File: src/rtl/rv32i_wb_pkg.sv
`default_nettype none
// ============================================================================
// Module      : rv32i_wb_pkg
// Description : Shared Wishbone bus widths, arbiter mode and state encodings,
//               plus small index helpers used by the N-master arbiter.
// Revision    : 1.0 - initial N-master arbiter support
// ============================================================================
package rv32i_wb_pkg;

    localparam int WB_ADDR_WIDTH = 32;
    localparam int WB_DATA_WIDTH = 32;

    typedef enum logic {
        ARB_FIXED = 1'b0,
        ARB_RR    = 1'b1
    } arb_mode_e;

    typedef enum logic [1:0] {
        ST_IDLE  = 2'd0,
        ST_BUSY  = 2'd1,
        ST_ABORT = 2'd2
    } arb_state_e;

    // Width of an index into n items; never below one bit.
    function automatic int idx_width(input int n);
        return (n > 1) ? $clog2(n) : 1;
    endfunction

    // (base + k) modulo n, for 0 <= base < n and 0 < k <= n.
    function automatic int wrap_idx(input int base, input int k, input int n);
        int s;
        s = base + k;
        return (s >= n) ? (s - n) : s;
    endfunction

endpackage
`default_nettype wire

File: src/rtl/rv32i_rr_picker.sv
`default_nettype none
// ============================================================================
// Module      : rv32i_rr_picker
// Description : Rotating-priority request picker. Scans from i_ptr+1 upward,
//               wrapping, and returns the first set request as a one-hot
//               grant plus its index. With i_ptr tied to N-1 the scan starts
//               at 0, which gives plain lowest-index-wins priority.
// Ports       : i_req   [N]  request vector
//               i_ptr   [IW] index of the most recently served requester
//               o_gnt   [N]  one-hot winner, zero when no request
//               o_idx   [IW] index of the winner (0 when none)
//               o_valid      at least one request present
// Revision    : 1.0 - initial
// ============================================================================
module rv32i_rr_picker
    import rv32i_wb_pkg::*;
#(
    parameter int N  = 4,
    parameter int IW = idx_width(N)
) (
    input  logic [N-1:0]  i_req,
    input  logic [IW-1:0] i_ptr,
    output logic [N-1:0]  o_gnt,
    output logic [IW-1:0] o_idx,
    output logic          o_valid
);

    always_comb begin
        o_gnt   = '0;
        o_idx   = '0;
        o_valid = 1'b0;
        // k = N lands back on i_ptr itself, so the last-served master is
        // still eligible when nobody else is asking.
        for (int k = 1; k <= N; k++) begin
            if (!o_valid && i_req[wrap_idx(int'(i_ptr), k, N)]) begin
                o_valid = 1'b1;
                o_gnt[wrap_idx(int'(i_ptr), k, N)] = 1'b1;
                o_idx   = IW'(wrap_idx(int'(i_ptr), k, N));
            end
        end
    end

endmodule
`default_nettype wire

File: src/rtl/rv32i_wb_arbiter_n.sv
`default_nettype none
// ============================================================================
// Module      : rv32i_wb_arbiter_n
// Description : N-master pipelined Wishbone arbiter onto a single downstream
//               bus. Fixed-priority or round-robin selection, grant held for
//               the owner's whole CYC, per-grant stall/ack watchdog.
// Ports       : clk_i, rst_ni (async, active-low)
//               m_*_i / m_*_o : per-master Wishbone ports, master i at slice i
//               bus_*_o / bus_*_i : downstream Wishbone port
//               grant_o   : one-hot registered owner, zero when idle
//               timeout_o : one-cycle pulse when the watchdog aborts a grant
// Revision    : 1.0 - initial N-master version
// ============================================================================
module rv32i_wb_arbiter_n
    import rv32i_wb_pkg::*;
#(
    parameter int        N_MASTERS      = 4,
    parameter int        ADDR_WIDTH     = WB_ADDR_WIDTH,
    parameter int        DATA_WIDTH     = WB_DATA_WIDTH,
    parameter arb_mode_e ARB_MODE       = ARB_FIXED,
    parameter int        TIMEOUT_CYCLES = 256
) (
    input  logic                              clk_i,
    input  logic                              rst_ni,
    // masters
    input  logic [N_MASTERS-1:0]              m_cyc_i,
    input  logic [N_MASTERS-1:0]              m_stb_i,
    input  logic [N_MASTERS-1:0]              m_we_i,
    input  logic [N_MASTERS*DATA_WIDTH/8-1:0] m_sel_i,
    input  logic [N_MASTERS*ADDR_WIDTH-1:0]   m_adr_i,
    input  logic [N_MASTERS*DATA_WIDTH-1:0]   m_dat_i,
    output logic [DATA_WIDTH-1:0]             m_dat_o,
    output logic [N_MASTERS-1:0]              m_ack_o,
    output logic [N_MASTERS-1:0]              m_err_o,
    output logic [N_MASTERS-1:0]              m_stall_o,
    // downstream bus
    output logic                              bus_cyc_o,
    output logic                              bus_stb_o,
    output logic                              bus_we_o,
    output logic [DATA_WIDTH/8-1:0]           bus_sel_o,
    output logic [ADDR_WIDTH-1:0]             bus_adr_o,
    output logic [DATA_WIDTH-1:0]             bus_dat_o,
    input  logic [DATA_WIDTH-1:0]             bus_dat_i,
    input  logic                              bus_ack_i,
    input  logic                              bus_err_i,
    input  logic                              bus_stall_i,
    // status
    output logic [N_MASTERS-1:0]              grant_o,
    output logic                              timeout_o
);

    localparam int IW = idx_width(N_MASTERS);
    localparam int SW = DATA_WIDTH / 8;
    localparam int TW = (TIMEOUT_CYCLES > 0) ? $clog2(TIMEOUT_CYCLES + 1) : 1;

    localparam logic [TW-1:0] c_TMR_MAX = '1;

    // ------------------------------------------------------------------
    // State
    // ------------------------------------------------------------------
    arb_state_e           r_state, w_state_nxt;
    logic [N_MASTERS-1:0] r_grant, w_grant_nxt;
    logic [IW-1:0]        r_owner, w_owner_nxt;
    logic [IW-1:0]        r_rr_ptr, w_rr_ptr_nxt;
    logic [TW-1:0]        r_timer, w_timer_nxt;

    logic [N_MASTERS-1:0] w_req;
    logic [N_MASTERS-1:0] w_pick_gnt;
    logic [IW-1:0]        w_pick_idx;
    logic [IW-1:0]        w_pick_ptr;
    logic                 w_pick_valid;

    logic                  w_own_cyc;
    logic                  w_own_stb;
    logic                  w_own_we;
    logic [SW-1:0]         w_own_sel;
    logic [ADDR_WIDTH-1:0] w_own_adr;
    logic [DATA_WIDTH-1:0] w_own_dat;

    logic w_resp;
    logic w_wd_fire;

    assign w_req  = m_cyc_i & m_stb_i;
    assign w_resp = bus_ack_i | bus_err_i;

    // ------------------------------------------------------------------
    // Winner selection. Fixed priority reuses the rotating picker with
    // the pointer parked at N-1 so the scan always begins at master 0.
    // ------------------------------------------------------------------
    if (ARB_MODE == ARB_RR) begin : g_rr_ptr
        assign w_pick_ptr = r_rr_ptr;
    end else begin : g_fixed_ptr
        assign w_pick_ptr = IW'(N_MASTERS - 1);
    end

    rv32i_rr_picker #(
        .N  (N_MASTERS),
        .IW (IW)
    ) u_picker (
        .i_req   (w_req),
        .i_ptr   (w_pick_ptr),
        .o_gnt   (w_pick_gnt),
        .o_idx   (w_pick_idx),
        .o_valid (w_pick_valid)
    );

    // ------------------------------------------------------------------
    // Owner signal mux
    // ------------------------------------------------------------------
    always_comb begin
        w_own_cyc = 1'b0;
        w_own_stb = 1'b0;
        w_own_we  = 1'b0;
        w_own_sel = '0;
        w_own_adr = '0;
        w_own_dat = '0;
        for (int i = 0; i < N_MASTERS; i++) begin
            if (r_owner == IW'(i)) begin
                w_own_cyc = m_cyc_i[i];
                w_own_stb = m_stb_i[i];
                w_own_we  = m_we_i[i];
                w_own_sel = m_sel_i[i*SW +: SW];
                w_own_adr = m_adr_i[i*ADDR_WIDTH +: ADDR_WIDTH];
                w_own_dat = m_dat_i[i*DATA_WIDTH +: DATA_WIDTH];
            end
        end
    end

    // ------------------------------------------------------------------
    // Watchdog. A response in the firing cycle wins over the timeout, and
    // an owner releasing CYC ends the grant normally.
    // ------------------------------------------------------------------
    if (TIMEOUT_CYCLES > 0) begin : g_wd
        localparam logic [TW-1:0] c_TMO_LAST = TW'(TIMEOUT_CYCLES - 1);
        assign w_wd_fire = (r_state == ST_BUSY) && w_own_cyc && !w_resp &&
                           (r_timer == c_TMO_LAST);
    end else begin : g_no_wd
        assign w_wd_fire = 1'b0;
    end

    // ------------------------------------------------------------------
    // FSM: registers
    // ------------------------------------------------------------------
    always_ff @(posedge clk_i or negedge rst_ni) begin
        if (!rst_ni) begin
            r_state  <= ST_IDLE;
            r_grant  <= '0;
            r_owner  <= '0;
            r_rr_ptr <= IW'(N_MASTERS - 1);
            r_timer  <= '0;
        end else begin
            r_state  <= w_state_nxt;
            r_grant  <= w_grant_nxt;
            r_owner  <= w_owner_nxt;
            r_rr_ptr <= w_rr_ptr_nxt;
            r_timer  <= w_timer_nxt;
        end
    end

    // ------------------------------------------------------------------
    // FSM: next state
    // ------------------------------------------------------------------
    always_comb begin
        w_state_nxt  = r_state;
        w_grant_nxt  = r_grant;
        w_owner_nxt  = r_owner;
        w_rr_ptr_nxt = r_rr_ptr;
        w_timer_nxt  = '0;
        unique case (r_state)
            ST_IDLE: begin
                if (w_pick_valid) begin
                    w_state_nxt  = ST_BUSY;
                    w_grant_nxt  = w_pick_gnt;
                    w_owner_nxt  = w_pick_idx;
                    w_rr_ptr_nxt = w_pick_idx;
                end
            end
            ST_BUSY: begin
                if (!w_own_cyc) begin
                    w_state_nxt = ST_IDLE;
                    w_grant_nxt = '0;
                end else if (w_wd_fire) begin
                    w_state_nxt = ST_ABORT;
                end else if (!w_resp) begin
                    w_timer_nxt = (r_timer == c_TMR_MAX) ? r_timer : r_timer + 1'b1;
                end
            end
            ST_ABORT: begin
                w_state_nxt = ST_IDLE;
                w_grant_nxt = '0;
            end
            default: begin
                w_state_nxt = ST_IDLE;
                w_grant_nxt = '0;
            end
        endcase
    end

    // ------------------------------------------------------------------
    // Outputs. Responses reach the owner only while BUSY, so stray acks
    // in IDLE/ABORT are dropped.
    // ------------------------------------------------------------------
    always_comb begin
        bus_cyc_o = 1'b0;
        bus_stb_o = 1'b0;
        bus_we_o  = 1'b0;
        bus_sel_o = '0;
        bus_adr_o = '0;
        bus_dat_o = '0;
        m_ack_o   = '0;
        m_err_o   = '0;
        m_stall_o = w_req;
        timeout_o = 1'b0;
        unique case (r_state)
            ST_BUSY: begin
                bus_cyc_o = w_own_cyc;
                bus_stb_o = w_own_stb;
                bus_we_o  = w_own_we;
                bus_sel_o = w_own_sel;
                bus_adr_o = w_own_adr;
                bus_dat_o = w_own_dat;
                m_ack_o   = r_grant & {N_MASTERS{bus_ack_i}};
                m_err_o   = r_grant & {N_MASTERS{bus_err_i}};
                m_stall_o = (w_req & ~r_grant) | (r_grant & {N_MASTERS{bus_stall_i}});
            end
            ST_ABORT: begin
                m_err_o   = r_grant;
                timeout_o = 1'b1;
            end
            default: begin
            end
        endcase
    end

    assign m_dat_o = bus_dat_i;
    assign grant_o = r_grant;

    // ------------------------------------------------------------------
    // Invariants
    // ------------------------------------------------------------------
    a_grant_onehot0: assert property (@(posedge clk_i) disable iff (!rst_ni)
        $onehot0(grant_o));
    a_resp_onehot0: assert property (@(posedge clk_i) disable iff (!rst_ni)
        $onehot0(m_ack_o | m_err_o));
    a_cyc_has_owner: assert property (@(posedge clk_i) disable iff (!rst_ni)
        bus_cyc_o |-> (grant_o != '0));

endmodule
`default_nettype wire

File: config.mk
export PLATFORM = asap7
export DESIGN_NAME = rv32i_wb_arbiter_n
export DESIGN_NICKNAME = d
export VERILOG_FILES = /design/src/rtl/rv32i_wb_pkg.sv /design/src/rtl/rv32i_rr_picker.sv /design/src/rtl/rv32i_wb_arbiter_n.sv
export SDC_FILE = /design/constraint.sdc
export NUM_CORES = 1
export LEC_CHECK = 0
export ABC_AREA = 0
export BUFFER_PORTS_ARGS = -buffer_cell BUFx2_ASAP7_75t_R
export CORE_AREA = 1.2 1.2 14 14.2
export CORNER = TC
export CTS_CLUSTER_SIZE = 24
export DETAILED_ROUTE_END_ITERATION = 16
export DIE_AREA = 0 0 15.2 15.4
export PLACE_DENSITY = 0.81
export SLEW_MARGIN = 20
export SYNTH_ARGS = -nofsm -noshare
export SYNTH_HDL_FRONTEND = slang
export SYNTH_SLANG_ARGS = --single-unit
File: constraint.sdc
# times in ps, capacitances in fF
create_clock -name clk_i -period 330 [get_ports clk_i]
set_input_delay 66 -clock clk_i [delete_from_list [all_inputs] [get_ports clk_i]]
set_output_delay 66 -clock clk_i [all_outputs]
set_load 2 [all_outputs]
==> impl_metrics.csv, run 1 <==
group,metric,value,unit
placement,port_buffers,376,
finish,nets,1286,
drt,wl_per_cell,2.55,um
sta,finalCriticalPeriod,376,ps
synth,ys_ff_latch,17,
setup_path,startpoint,"r_owner[0]",
setup_path,critPathSlowestCell,"DFFASRHQNx1",
setup_path,critical_path_arrival,310,ps
synth,ys_types,28,
global_route,overflow,0,
die,start_util,37.3,%
setup_path,critPathLaunchType,"register",
synth,synth_area_per_cell,0.0976,um^2
synth,synth.top_cell.area_share,21.3,%
die,die_area,234,um^2
die,die_x,15.2,um
job,cap_violations,0,
setup_path,cp_max_fo,11,
synth,synth_common_cells,"AO21x1 (147), AND2x2 (145), BUFx2 (84), OA211x2 (72), OR2x2 (72)",
global_route,grt_pass1_vias,6854,
setup_path,crit_chain,"BUFx6f, BUFx6f, AND2x2, AO21x1, OR2x2, OA211x2, BUFx2",
die,rows,47,
sta,layout_setup_ws,-45.6,ps
finish,postLayoutCoreUtil,59.8,%
global_route,grt_max_degree,53,
synth,netlist_area,60.3,um^2
drt,vias,7517,
sta,clock_skew,2.32,ps
setup_path,end_kind,"primary output",
global_route,track_usage,12.6,%
drt,ant_nets,0,
sta,rsz0062_at_grt,"yes",
synth,synth_xor_area_share,0.532,%
setup_path,critPathKind,"register to primary output",
clocking,clk_latency,51,ps
clocking,cts_made_buffers,3,
clocking,cts.sinks,17,
placement,gp_congestion,0.595,
sta,worstMarginPinSlew,116,ps
die,die_h,15.4,um
sta,hold_ws,19.6,ps
finish,area_growth,60.5,%
synth,synth_fa_ha_area_share,0,%
finish,drive_gt1_share,74.4,%
synth,synth_most_common_cell,"AO21x1",
synth,synth-simple-area-share,38.4,%
drt,wirelength,2.69,mm
die,core,162,um^2
clocking,cts_tree,"done",
sta,relSlewSlack,63.7,%
outcome,violations,"negative setup slack",
clocking,cts.root.buffer_cell,"BUFx4",
sta,final_max_slew_viol_count,0,
power,p_comb_share,93.7,%
clocking,cts_hold_buf,0,
power,power,1.79,mW
power,switching_share,39.6,%
synth,synth_comb_area_leader,"compound AO/OA/AOI/OAI gates",
worst_hold_path,hold_class,"primary input to asynchronous set/reset pin",
power,ir_worst_vdd,4230,uV
drt,drt_iter0_drc,261,
global_route,grt_pass1_wl,3.78,mm
power,p_sw,0.711,mW
power,power.density,18500,nW/um^2
synth,synthCells,618,
sta,period_share,114,%
power,pwr-share-clk,2.8,%
setup_path,cp.required,264,ps
drt,viasPerCell,7.10,
setup_path,slowest_delay,74,ps
drt,drtPass1Iterations,4,
setup_path,rr_startpoint,"r_owner[0]",
drt,route.detailed.drc,0,
synth,yosysTopAreaCell,"AO21x1",
sta,final_hold_viol_count,0,
synth,seq_area_frac_synth,10.7,%
sta,timing.fmax,2.66,GHz
power,p_int,1.08,mW
synth,yosysWarnings,1,
finish,antenna_cells,0,
clocking,cts_htree_levels,1,
die,io_pins,441,
synth,async_reset_ff_share,100,%
clocking,clk_pin_slew,21,ps
sta,finalSetupViolations,71,
setup_path,crit_top_cell,"BUFx6f",
placement,place_hpwl,2.02,mm
synth,synth-compound-area-share,38.6,%
power,power_frac_seq,3.6,%
synth,synthTopCellsByArea,"AO21x1 (21%), AND2x2 (21%), OA211x2 (14%)",
power,cellLeakagePower,95.3,nW
synth,ys.flop_type,"DFFASRHQNx1",
clocking,clock_path_buffers,2,
outcome,outcome,"complete, but fails checks",
[cell usage in the layout (no fill, tap or decap), types with 3 or more instances in the layout]
cell type,synthesis,final
BUFx2,84,317
AO21x1,147,147
AND2x2,145,124
OR2x2,72,72
OA211x2,72,72
BUFx6f,1,66
AND2x4,1,22
DFFASRHQNx1,17,17
TIEHIx1,1,17
BUFx3,3,16
AND3x1,11,11
NOR2x1,11,11
INVx1,11,10
BUFx12f,0,10
NAND2x1,8,8
OR3x1,5,5
OA21x2,4,4
OAI21x1,4,4
AOI21x1,3,3
AO32x1,3,3
OR4x1,3,3
AND4x1,3,3
BUFx4,0,3
BUFx4f,0,3
[worst paths after layout]
check,depth (start not counted),endpoint,slack (ps)
max,7,bus_dat_o[10],-46
min,1,r_timer[7],20
max reg2reg,8,r_timer[5],10
min reg2reg,2,r_timer[7],78
max in group asynchronous,1,r_owner[0],290
min in group clk_i,3,r_owner[1],41
[layout make-up]
type	count	area, um^2
fill	890	65.0
sequential	17	6.44
tie	17	0.744
inverter	12	0.642
timing repair buffer	414	37.6
clock buffer	4	0.510
multi-input combinational	500	48.1
tap	94	2.74
[cell families after synthesis]
kind of cell | after synthesis
flops | 17
compound gates | 236
buf+inv | 100
xor+xnor | 2
simple gates | 262
other cells | 1
[stage by stage]
step           std cells  cell area [um^2]  setup TNS (ps)  setup WS, ps
2_1_floorplan        634              61.0               0          15.6
3_3_place_gp        1036              87.0               0          9.90
3_5_place_dp        1036              87.0               0          7.13
4_1_cts             1051              94.0           -2749         -41.4
5_1_grt             1058              96.8           -3401         -53.0
6_report            1058              96.8           -2899         -45.6
[worst max-delay path: cells and delay by family, from the launching register on]
family / cells / cell delay, ps
buf+inv: 3 / 82
flops: 1 / 74
compound gates: 2 / 55
simple gates: 2 / 44
[power by group through the flow]
stage	clock, mW	sequential, mW	combinational, mW
final	0.0497	0.0640	1.68
after global routing	0.0519	0.0646	1.74
after CTS	0.0500	0.0639	1.57
after detailed placement	0	0.0643	1.32
after global placement	0	0.0640	1.32
after floorplan	0	0.0623	1.00
[flip-flops by register name, summed over array words and instances (netlist names)]
signal   flops
grant_o      4
r_state      2
r_timer      9
r_owner      2
[what timing repair did]
item / in CTS / in global routing
pin swaps: 10 / 10
setup buffers: 6 / 2
endpoints found under the setup margin: 71 / 71
gates resized for setup: 132 / 51
gates cloned: 5 / 5
[metal layers]
layer	routed length [um]	global-route usage (%)	vias to the layer above
M6	8	0.465	8
M2	778	24.5	3636
M3	1120	23.0	803
M7	0	0	-
M4	505	7.18	272
M1	-	-	2780
M5	276	7.45	18
No activity file was read; power rests on OpenSTA's default activity.
==> inputs of run 2 (changes only) <==
--- a/config.mk
+++ b/config.mk
@@ -7,12 +7,12 @@
 export LEC_CHECK = 0
 export ABC_AREA = 0
 export BUFFER_PORTS_ARGS = -buffer_cell BUFx2_ASAP7_75t_R
-export CORE_AREA = 1.2 1.2 14 14.2
+export CORE_AREA = 1 1 14.2 14.4
 export CORNER = TC
 export CTS_CLUSTER_SIZE = 24
 export DETAILED_ROUTE_END_ITERATION = 16
 export DIE_AREA = 0 0 15.2 15.4
-export PLACE_DENSITY = 0.81
+export PLACE_DENSITY = 0.78
 export SLEW_MARGIN = 20
 export SYNTH_ARGS = -nofsm -noshare
 export SYNTH_HDL_FRONTEND = slang
==> impl_metrics.csv, run 2 (synthesis gave the netlist of run 1 again) <==
group,metric,value,unit
sta,final_hold_viol_count,0,
setup_path,slowest_delay,68,ps
clocking,cts.sinks,17,
clocking,cts_hold_buf,0,
clocking,clock_path_buffers,2,
power,power_frac_seq,3.8,%
drt,route.detailed.drc,0,
die,die_area,234,um^2
power,switching_share,41.2,%
job,cap_violations,0,
global_route,grt_pass1_wl,3.56,mm
sta,hold_ws,18.2,ps
sta,relSlewSlack,66.6,%
setup_path,cp_max_fo,25,
drt,wl_per_cell,2.41,um
sta,finalSetupViolations,71,
global_route,track_usage,11.7,%
clocking,cts_htree_levels,1,
drt,vias,7340,
power,p_int,0.969,mW
die,die_h,15.4,um
sta,worstMarginPinSlew,107,ps
finish,layout_commonest_cell,"BUFx2",
global_route,grt_max_degree,79,
drt,drtPass1Iterations,4,
die,core,174,um^2
placement,port_buffers,376,
finish,nets,1288,
clocking,cts.root.buffer_cell,"BUFx4",
outcome,outcome,"complete, but fails checks",
setup_path,critPathKind,"register to primary output",
power,power,1.65,mW
sta,final_max_slew_viol_count,0,
sta,clock_skew,3.06,ps
setup_path,crit_chain,"BUFx6f, BUFx12f, AND2x2, AO21x1, OR2x2, OA211x2, BUFx3",
sta,timing.fmax,2.65,GHz
drt,drt_iter0_drc,175,
setup_path,critPathSlowestCell,"DFFASRHQNx1",
power,p_sw,0.679,mW
clocking,cts_tree,"done",
finish,regMostFlops,"r_timer",
global_route,overflow,0,
setup_path,cp.required,264,ps
power,p_comb_share,93.8,%
die,start_util,34.7,%
clocking,clk_pin_slew,23,ps
placement,placed_area,87.4,um^2
die,rows,49,
finish,largest_register_ffs,9,
sta,period_share,114,%
placement,place_hpwl,2.00,mm
finish,area_growth,54.9,%
finish,final_cell_mix,"BUFx2 (331), AO21x1 (147), AND2x2 (138)",
finish,drive_gt1_share,74.4,%
drt,wirelength,2.57,mm
finish,antenna_cells,0,
placement,gp_congestion,0.619,
sta,finalSetupTns,-2888,ps
setup_path,end_kind,"primary output",
drt,viasPerCell,6.90,
drt,ant_nets,0,
sta,layout_setup_ws,-46.8,ps
worst_hold_path,hold_class,"primary input to asynchronous set/reset pin",
clocking,cts_made_buffers,3,
global_route,grt_pass1_vias,6733,
clocking,clk_latency,52,ps
placement,dp.cells,1042,
finish,final_cells,1064,
power,cellLeakagePower,88.1,nW
power,ir_worst_vdd,4440,uV
die,die_x,15.2,um
setup_path,critical_path_arrival,311,ps
power,power.density,17600,nW/um^2
die,io_pins,441,
outcome,violations,"negative setup slack",
sta,finalCriticalPeriod,377,ps
finish,final_area,93.4,um^2
sta,rsz0062_at_grt,"yes",
setup_path,critPathLaunchType,"register",
power,pwr-share-clk,2.4,%
-- run 2: changes by cell type in the layout (fill, tap and decap cells not counted), sizes merged --
cell | before | now
INV | 12 | 13
BUF | 418 | 419
-- run 2: area by class of cell --
cell class,count,area (um^2)
Fill cell,940,80.2
Multi-Input combinational cell,500,47.2
Timing Repair Buffer,416,35.1
Sequential cell,17,6.44
Tap cell,98,2.86
Tie cell,17,0.744
Inverter,12,0.642
Clock buffer,3,0.306
Clock inverter,1,0.0875
-- run 2: per-layer routing --
layer | global-route usage, % | wire length [um] | vias to the layer above
M5 | 6.58 | 259 | 14
M7 | 0 | 0 | -
M2 | 23.6 | 772 | 3604
M3 | 21.0 | 1080 | 680
M4 | 6.79 | 445 | 254
M1 | - | - | 2784
M6 | 0.468 | 10 | 4
-- run 2: power by group through the flow --
stage | clock network [mW] | registers [mW] | logic, mW
after floorplan | 0 | 0.0623 | 1.00
after global placement | 0 | 0.0644 | 1.32
after detailed placement | 0 | 0.0645 | 1.33
after CTS | 0.0400 | 0.0628 | 1.39
after global routing | 0.0423 | 0.0634 | 1.60
final | 0.0399 | 0.0628 | 1.55
-- run 2: timing repair --
| action | CTS | global route |
|---|---|---|
| cloned | 1 | 8 |
| endpoints found under the setup margin | 80 | 84 |
| pin swaps | 1 | 22 |
| setup buffers | 3 | 6 |
| gates resized for setup | 36 | 70 |
-- run 2: worst paths after layout --
path                            start       endpoint  slack (ps)  cells past startpoint
setup / recovery           r_owner[0]  bus_adr_o[11]         -47                      7
hold / removal                 rst_ni     grant_o[1]          18                      1
setup reg to reg           r_owner[0]     r_timer[5]          15                      8
hold reg to reg            r_timer[7]     r_timer[7]          83                      2
max in group asynchronous      rst_ni     r_timer[6]         290                      1
min in group clk_i         m_stb_i[2]     r_owner[1]          40                      3
-- run 2: worst max-delay path, delay by kind of cell (launching register included) --
| kind | cells | cell delay, ps |
|---|---|---|
| and+or+nand+nor | 2 | 48 |
| AOI/OAI and AO/OA | 2 | 56 |
| DFF | 1 | 68 |
| buffers and inverters | 3 | 78 |
-- run 2: per-stage QoR --
step / utilization (%) / setup slack (ps)
2_1_floorplan: - / 15.6
3_3_place_gp: 50.3 / 11.2
3_5_place_dp: 50.3 / 11.1
4_1_cts: 51.5 / -43.3
5_1_grt: 53.8 / -54.8
6_report: 53.8 / -46.8
==> inputs of run 3 (changes only) <==
--- a/config.mk
+++ b/config.mk
@@ -7,12 +7,14 @@
 export LEC_CHECK = 0
 export ABC_AREA = 0
 export BUFFER_PORTS_ARGS = -buffer_cell BUFx2_ASAP7_75t_R
-export CORE_AREA = 1 1 14.2 14.4
+export CELL_PAD_IN_SITES_DETAIL_PLACEMENT = 0
+export CELL_PAD_IN_SITES_GLOBAL_PLACEMENT = 1
+export CORE_AREA = 1 1 19.4 14.1
 export CORNER = TC
 export CTS_CLUSTER_SIZE = 24
 export DETAILED_ROUTE_END_ITERATION = 16
-export DIE_AREA = 0 0 15.2 15.4
-export PLACE_DENSITY = 0.78
+export DIE_AREA = 0 0 20.4 15.1
+export PLACE_DENSITY = 0.85
 export SLEW_MARGIN = 20
 export SYNTH_ARGS = -nofsm -noshare
 export SYNTH_HDL_FRONTEND = slang
==> impl_metrics.csv, run 3 (synthesis gave the netlist of run 1 again) <==
group,metric,value,unit
die,rows,48,
drt,viasPerCell,6.78,
setup_path,crit_chain,"BUFx6f, BUFx12f, AND2x2, AO21x1, OR2x2, OA211x2, BUFx2",
power,cellLeakagePower,86.8,nW
sta,final_hold_viol_count,0,
drt,drtPass1Iterations,4,
drt,vias,7181,
setup_path,cp_max_fo,29,
drt,wl_per_cell,2.32,um
setup_path,ff2ff_path_depth,10,
sta,layout_setup_ws,-54.9,ps
finish,largest_register_ffs,9,
global_route,grt_max_degree,40,
outcome,violations,"negative setup slack",
power,power.density,17400,nW/um^2
placement,gp_congestion,0.582,
die,io_pins,441,
setup_path,slowest_delay,67,ps
finish,antenna_cells,0,
placement,place_ws,6.35,ps
power,ir_worst_vdd,3620,uV
drt,wl_m3,942,um
drt,route.detailed.drc,0,
finish,fillers,1290,
sta,worstMarginPinSlew,114,ps
drt,wirelength,2.46,mm
setup_path,rr_startpoint,"r_owner[0]",
clocking,cts.root.buffer_cell,"BUFx4",
sta,rsz0062_at_grt,"yes",
finish,regMostFlops,"r_timer",
sta,period_share,117,%
sta,relSlewSlack,64.3,%
clocking,cts.sinks,17,
clocking,cts_hold_buf,0,
setup_path,r2r_setup_slack,3,ps
drt,drt_iter0_drc,113,
sta,clock_skew,2.85,ps
global_route,grt_pass1_vias,6748,
outcome,outcome,"complete, but fails checks",
setup_path,cp.required,264,ps
setup_path,critical_path_arrival,319,ps
power,switching_share,41.4,%
sta,finalSetupViolations,71,
die,die_area,308,um^2
global_route,track_usage,8.90,%
drt,m4_length,484,um
clocking,cts_made_buffers,3,
clocking,cts_tree,"done",
power,p_comb_share,93.1,%
sta,finalCriticalPeriod,385,ps
sta,final_max_slew_viol_count,0,
setup_path,critPathLaunchType,"register",
finish,nets,1285,
placement,port_buffers,376,
die,core,238,um^2
die,start_util,25.3,%
global_route,overflow,0,
drt,ant_nets,0,
finish,final_cell_mix,"BUFx2 (342), AO21x1 (147), AND2x2 (134)",
power,p_sw,0.668,mW
clocking,clk_pin_slew,21,ps
clocking,clock_path_buffers,2,
global_route,grt_pass1_wl,3.55,mm
clocking,clk_latency,52,ps
sta,hold_ws,20.1,ps
finish,area_growth,53.7,%
clocking,cts_htree_levels,1,
setup_path,end_kind,"primary output",
worst_hold_path,hold_class,"primary input to asynchronous set/reset pin",
setup_path,r2r-end,"r_timer[5]",
drt,wl_m2,838,um
die,die_x,20.4,um
finish,layout_commonest_cell,"BUFx2",
sta,timing.fmax,2.60,GHz
power,p_int,0.945,mW
die,die_h,15.1,um
setup_path,timing.critical_path.buf_inv,3,
setup_path,critPathKind,"register to primary output",
power,power_frac_seq,3.9,%
placement,place_hpwl,2.01,mm
power,pwr-share-clk,3.1,%
finish,drive_gt1_share,74.4,%
setup_path,critPathTopFamily,"buffers and inverters",
job,cap_violations,0,
setup_path,critPathSlowestCell,"DFFASRHQNx1",
-- run 3: changes by cell type in the layout (fill, tap and decap cells not counted), moves of 4 or more --
cell,delta
BUFx2,+11
BUFx3,-8
AND2x4,+4
BUFx6f,-4
AND2x2,-4
-- run 3: worst max-delay path by stage --
stage	start	endpoint	slack, ps	depth (start not counted)
6_report	r_owner[0]	bus_dat_o[22]	-55	7
5_1_grt	r_owner[0]	bus_dat_o[22]	-63	7
4_1_cts	r_owner[0]	bus_adr_o[8]	-47	7
3_5_place_dp	r_owner[0]	bus_dat_o[0]	6	7
3_3_place_gp	r_owner[0]	bus_adr_o[4]	10	7
2_1_floorplan	r_owner[0]	bus_adr_o[25]	16	7
-- run 3: timing repair --
item,4_1_cts,5_1_grt
pin swaps,2,10
gates cloned,1,3
endpoints found under the setup margin,77,80
setup buffers,3,3
resized for setup,33,54
-- run 3: metal layers --
metal  up-vias  track usage (%)
M5          36             3.02
M3         663             15.0
M7           -                0
M4         186             6.39
M6           2             1.27
M1        2778                -
M2        3516             18.9
-- run 3: through the flow --
step | util (%) | cell area, um^2 | std cells | TNS [ps] | power, mW
floorplan | - | 61.0 | 634 | 0 | 1.07
global placement | 36.9 | 87.7 | 1045 | 0 | 1.41
detailed placement | 36.9 | 87.7 | 1045 | 0 | 1.41
CTS | 37.8 | 90.0 | 1053 | -2993 | 1.52
global route | 39.0 | 92.7 | 1059 | -3731 | 1.68
finish | 39.0 | 92.7 | 1059 | -3171 | 1.61
-- run 3: layout make-up --
type | instances | area, um^2 | area share (%)
timing repair buffer | 413 | 34.0 | 36.7
sequential | 17 | 6.44 | 6.95
tie | 17 | 0.744 | 0.802
clock buffer | 4 | 0.510 | 0.551
inverter | 12 | 0.685 | 0.739
multi-input combinational | 500 | 47.5 | 51.2
tap | 96 | 2.80 | 3.02
-- run 3: worst reg2reg max path, delay by kind of cell (launching register included) --
| family | cells | stage delay, ps |
|---|---|---|
| AOI/OAI and AO/OA | 3 | 100 |
| buffers and inverters | 5 | 107 |
| DFF | 1 | 67 |
| and+or+nand+nor | 2 | 51 |
-- run 3: power groups by stage --
stage	combinational (mW)	sequential, mW	clock [mW]
2_1_floorplan	1.00	0.0623	0
3_3_place_gp	1.34	0.0643	0
3_5_place_dp	1.34	0.0647	0
4_1_cts	1.41	0.0627	0.0497
5_1_grt	1.56	0.0632	0.0516
6_report	1.50	0.0626	0.0492
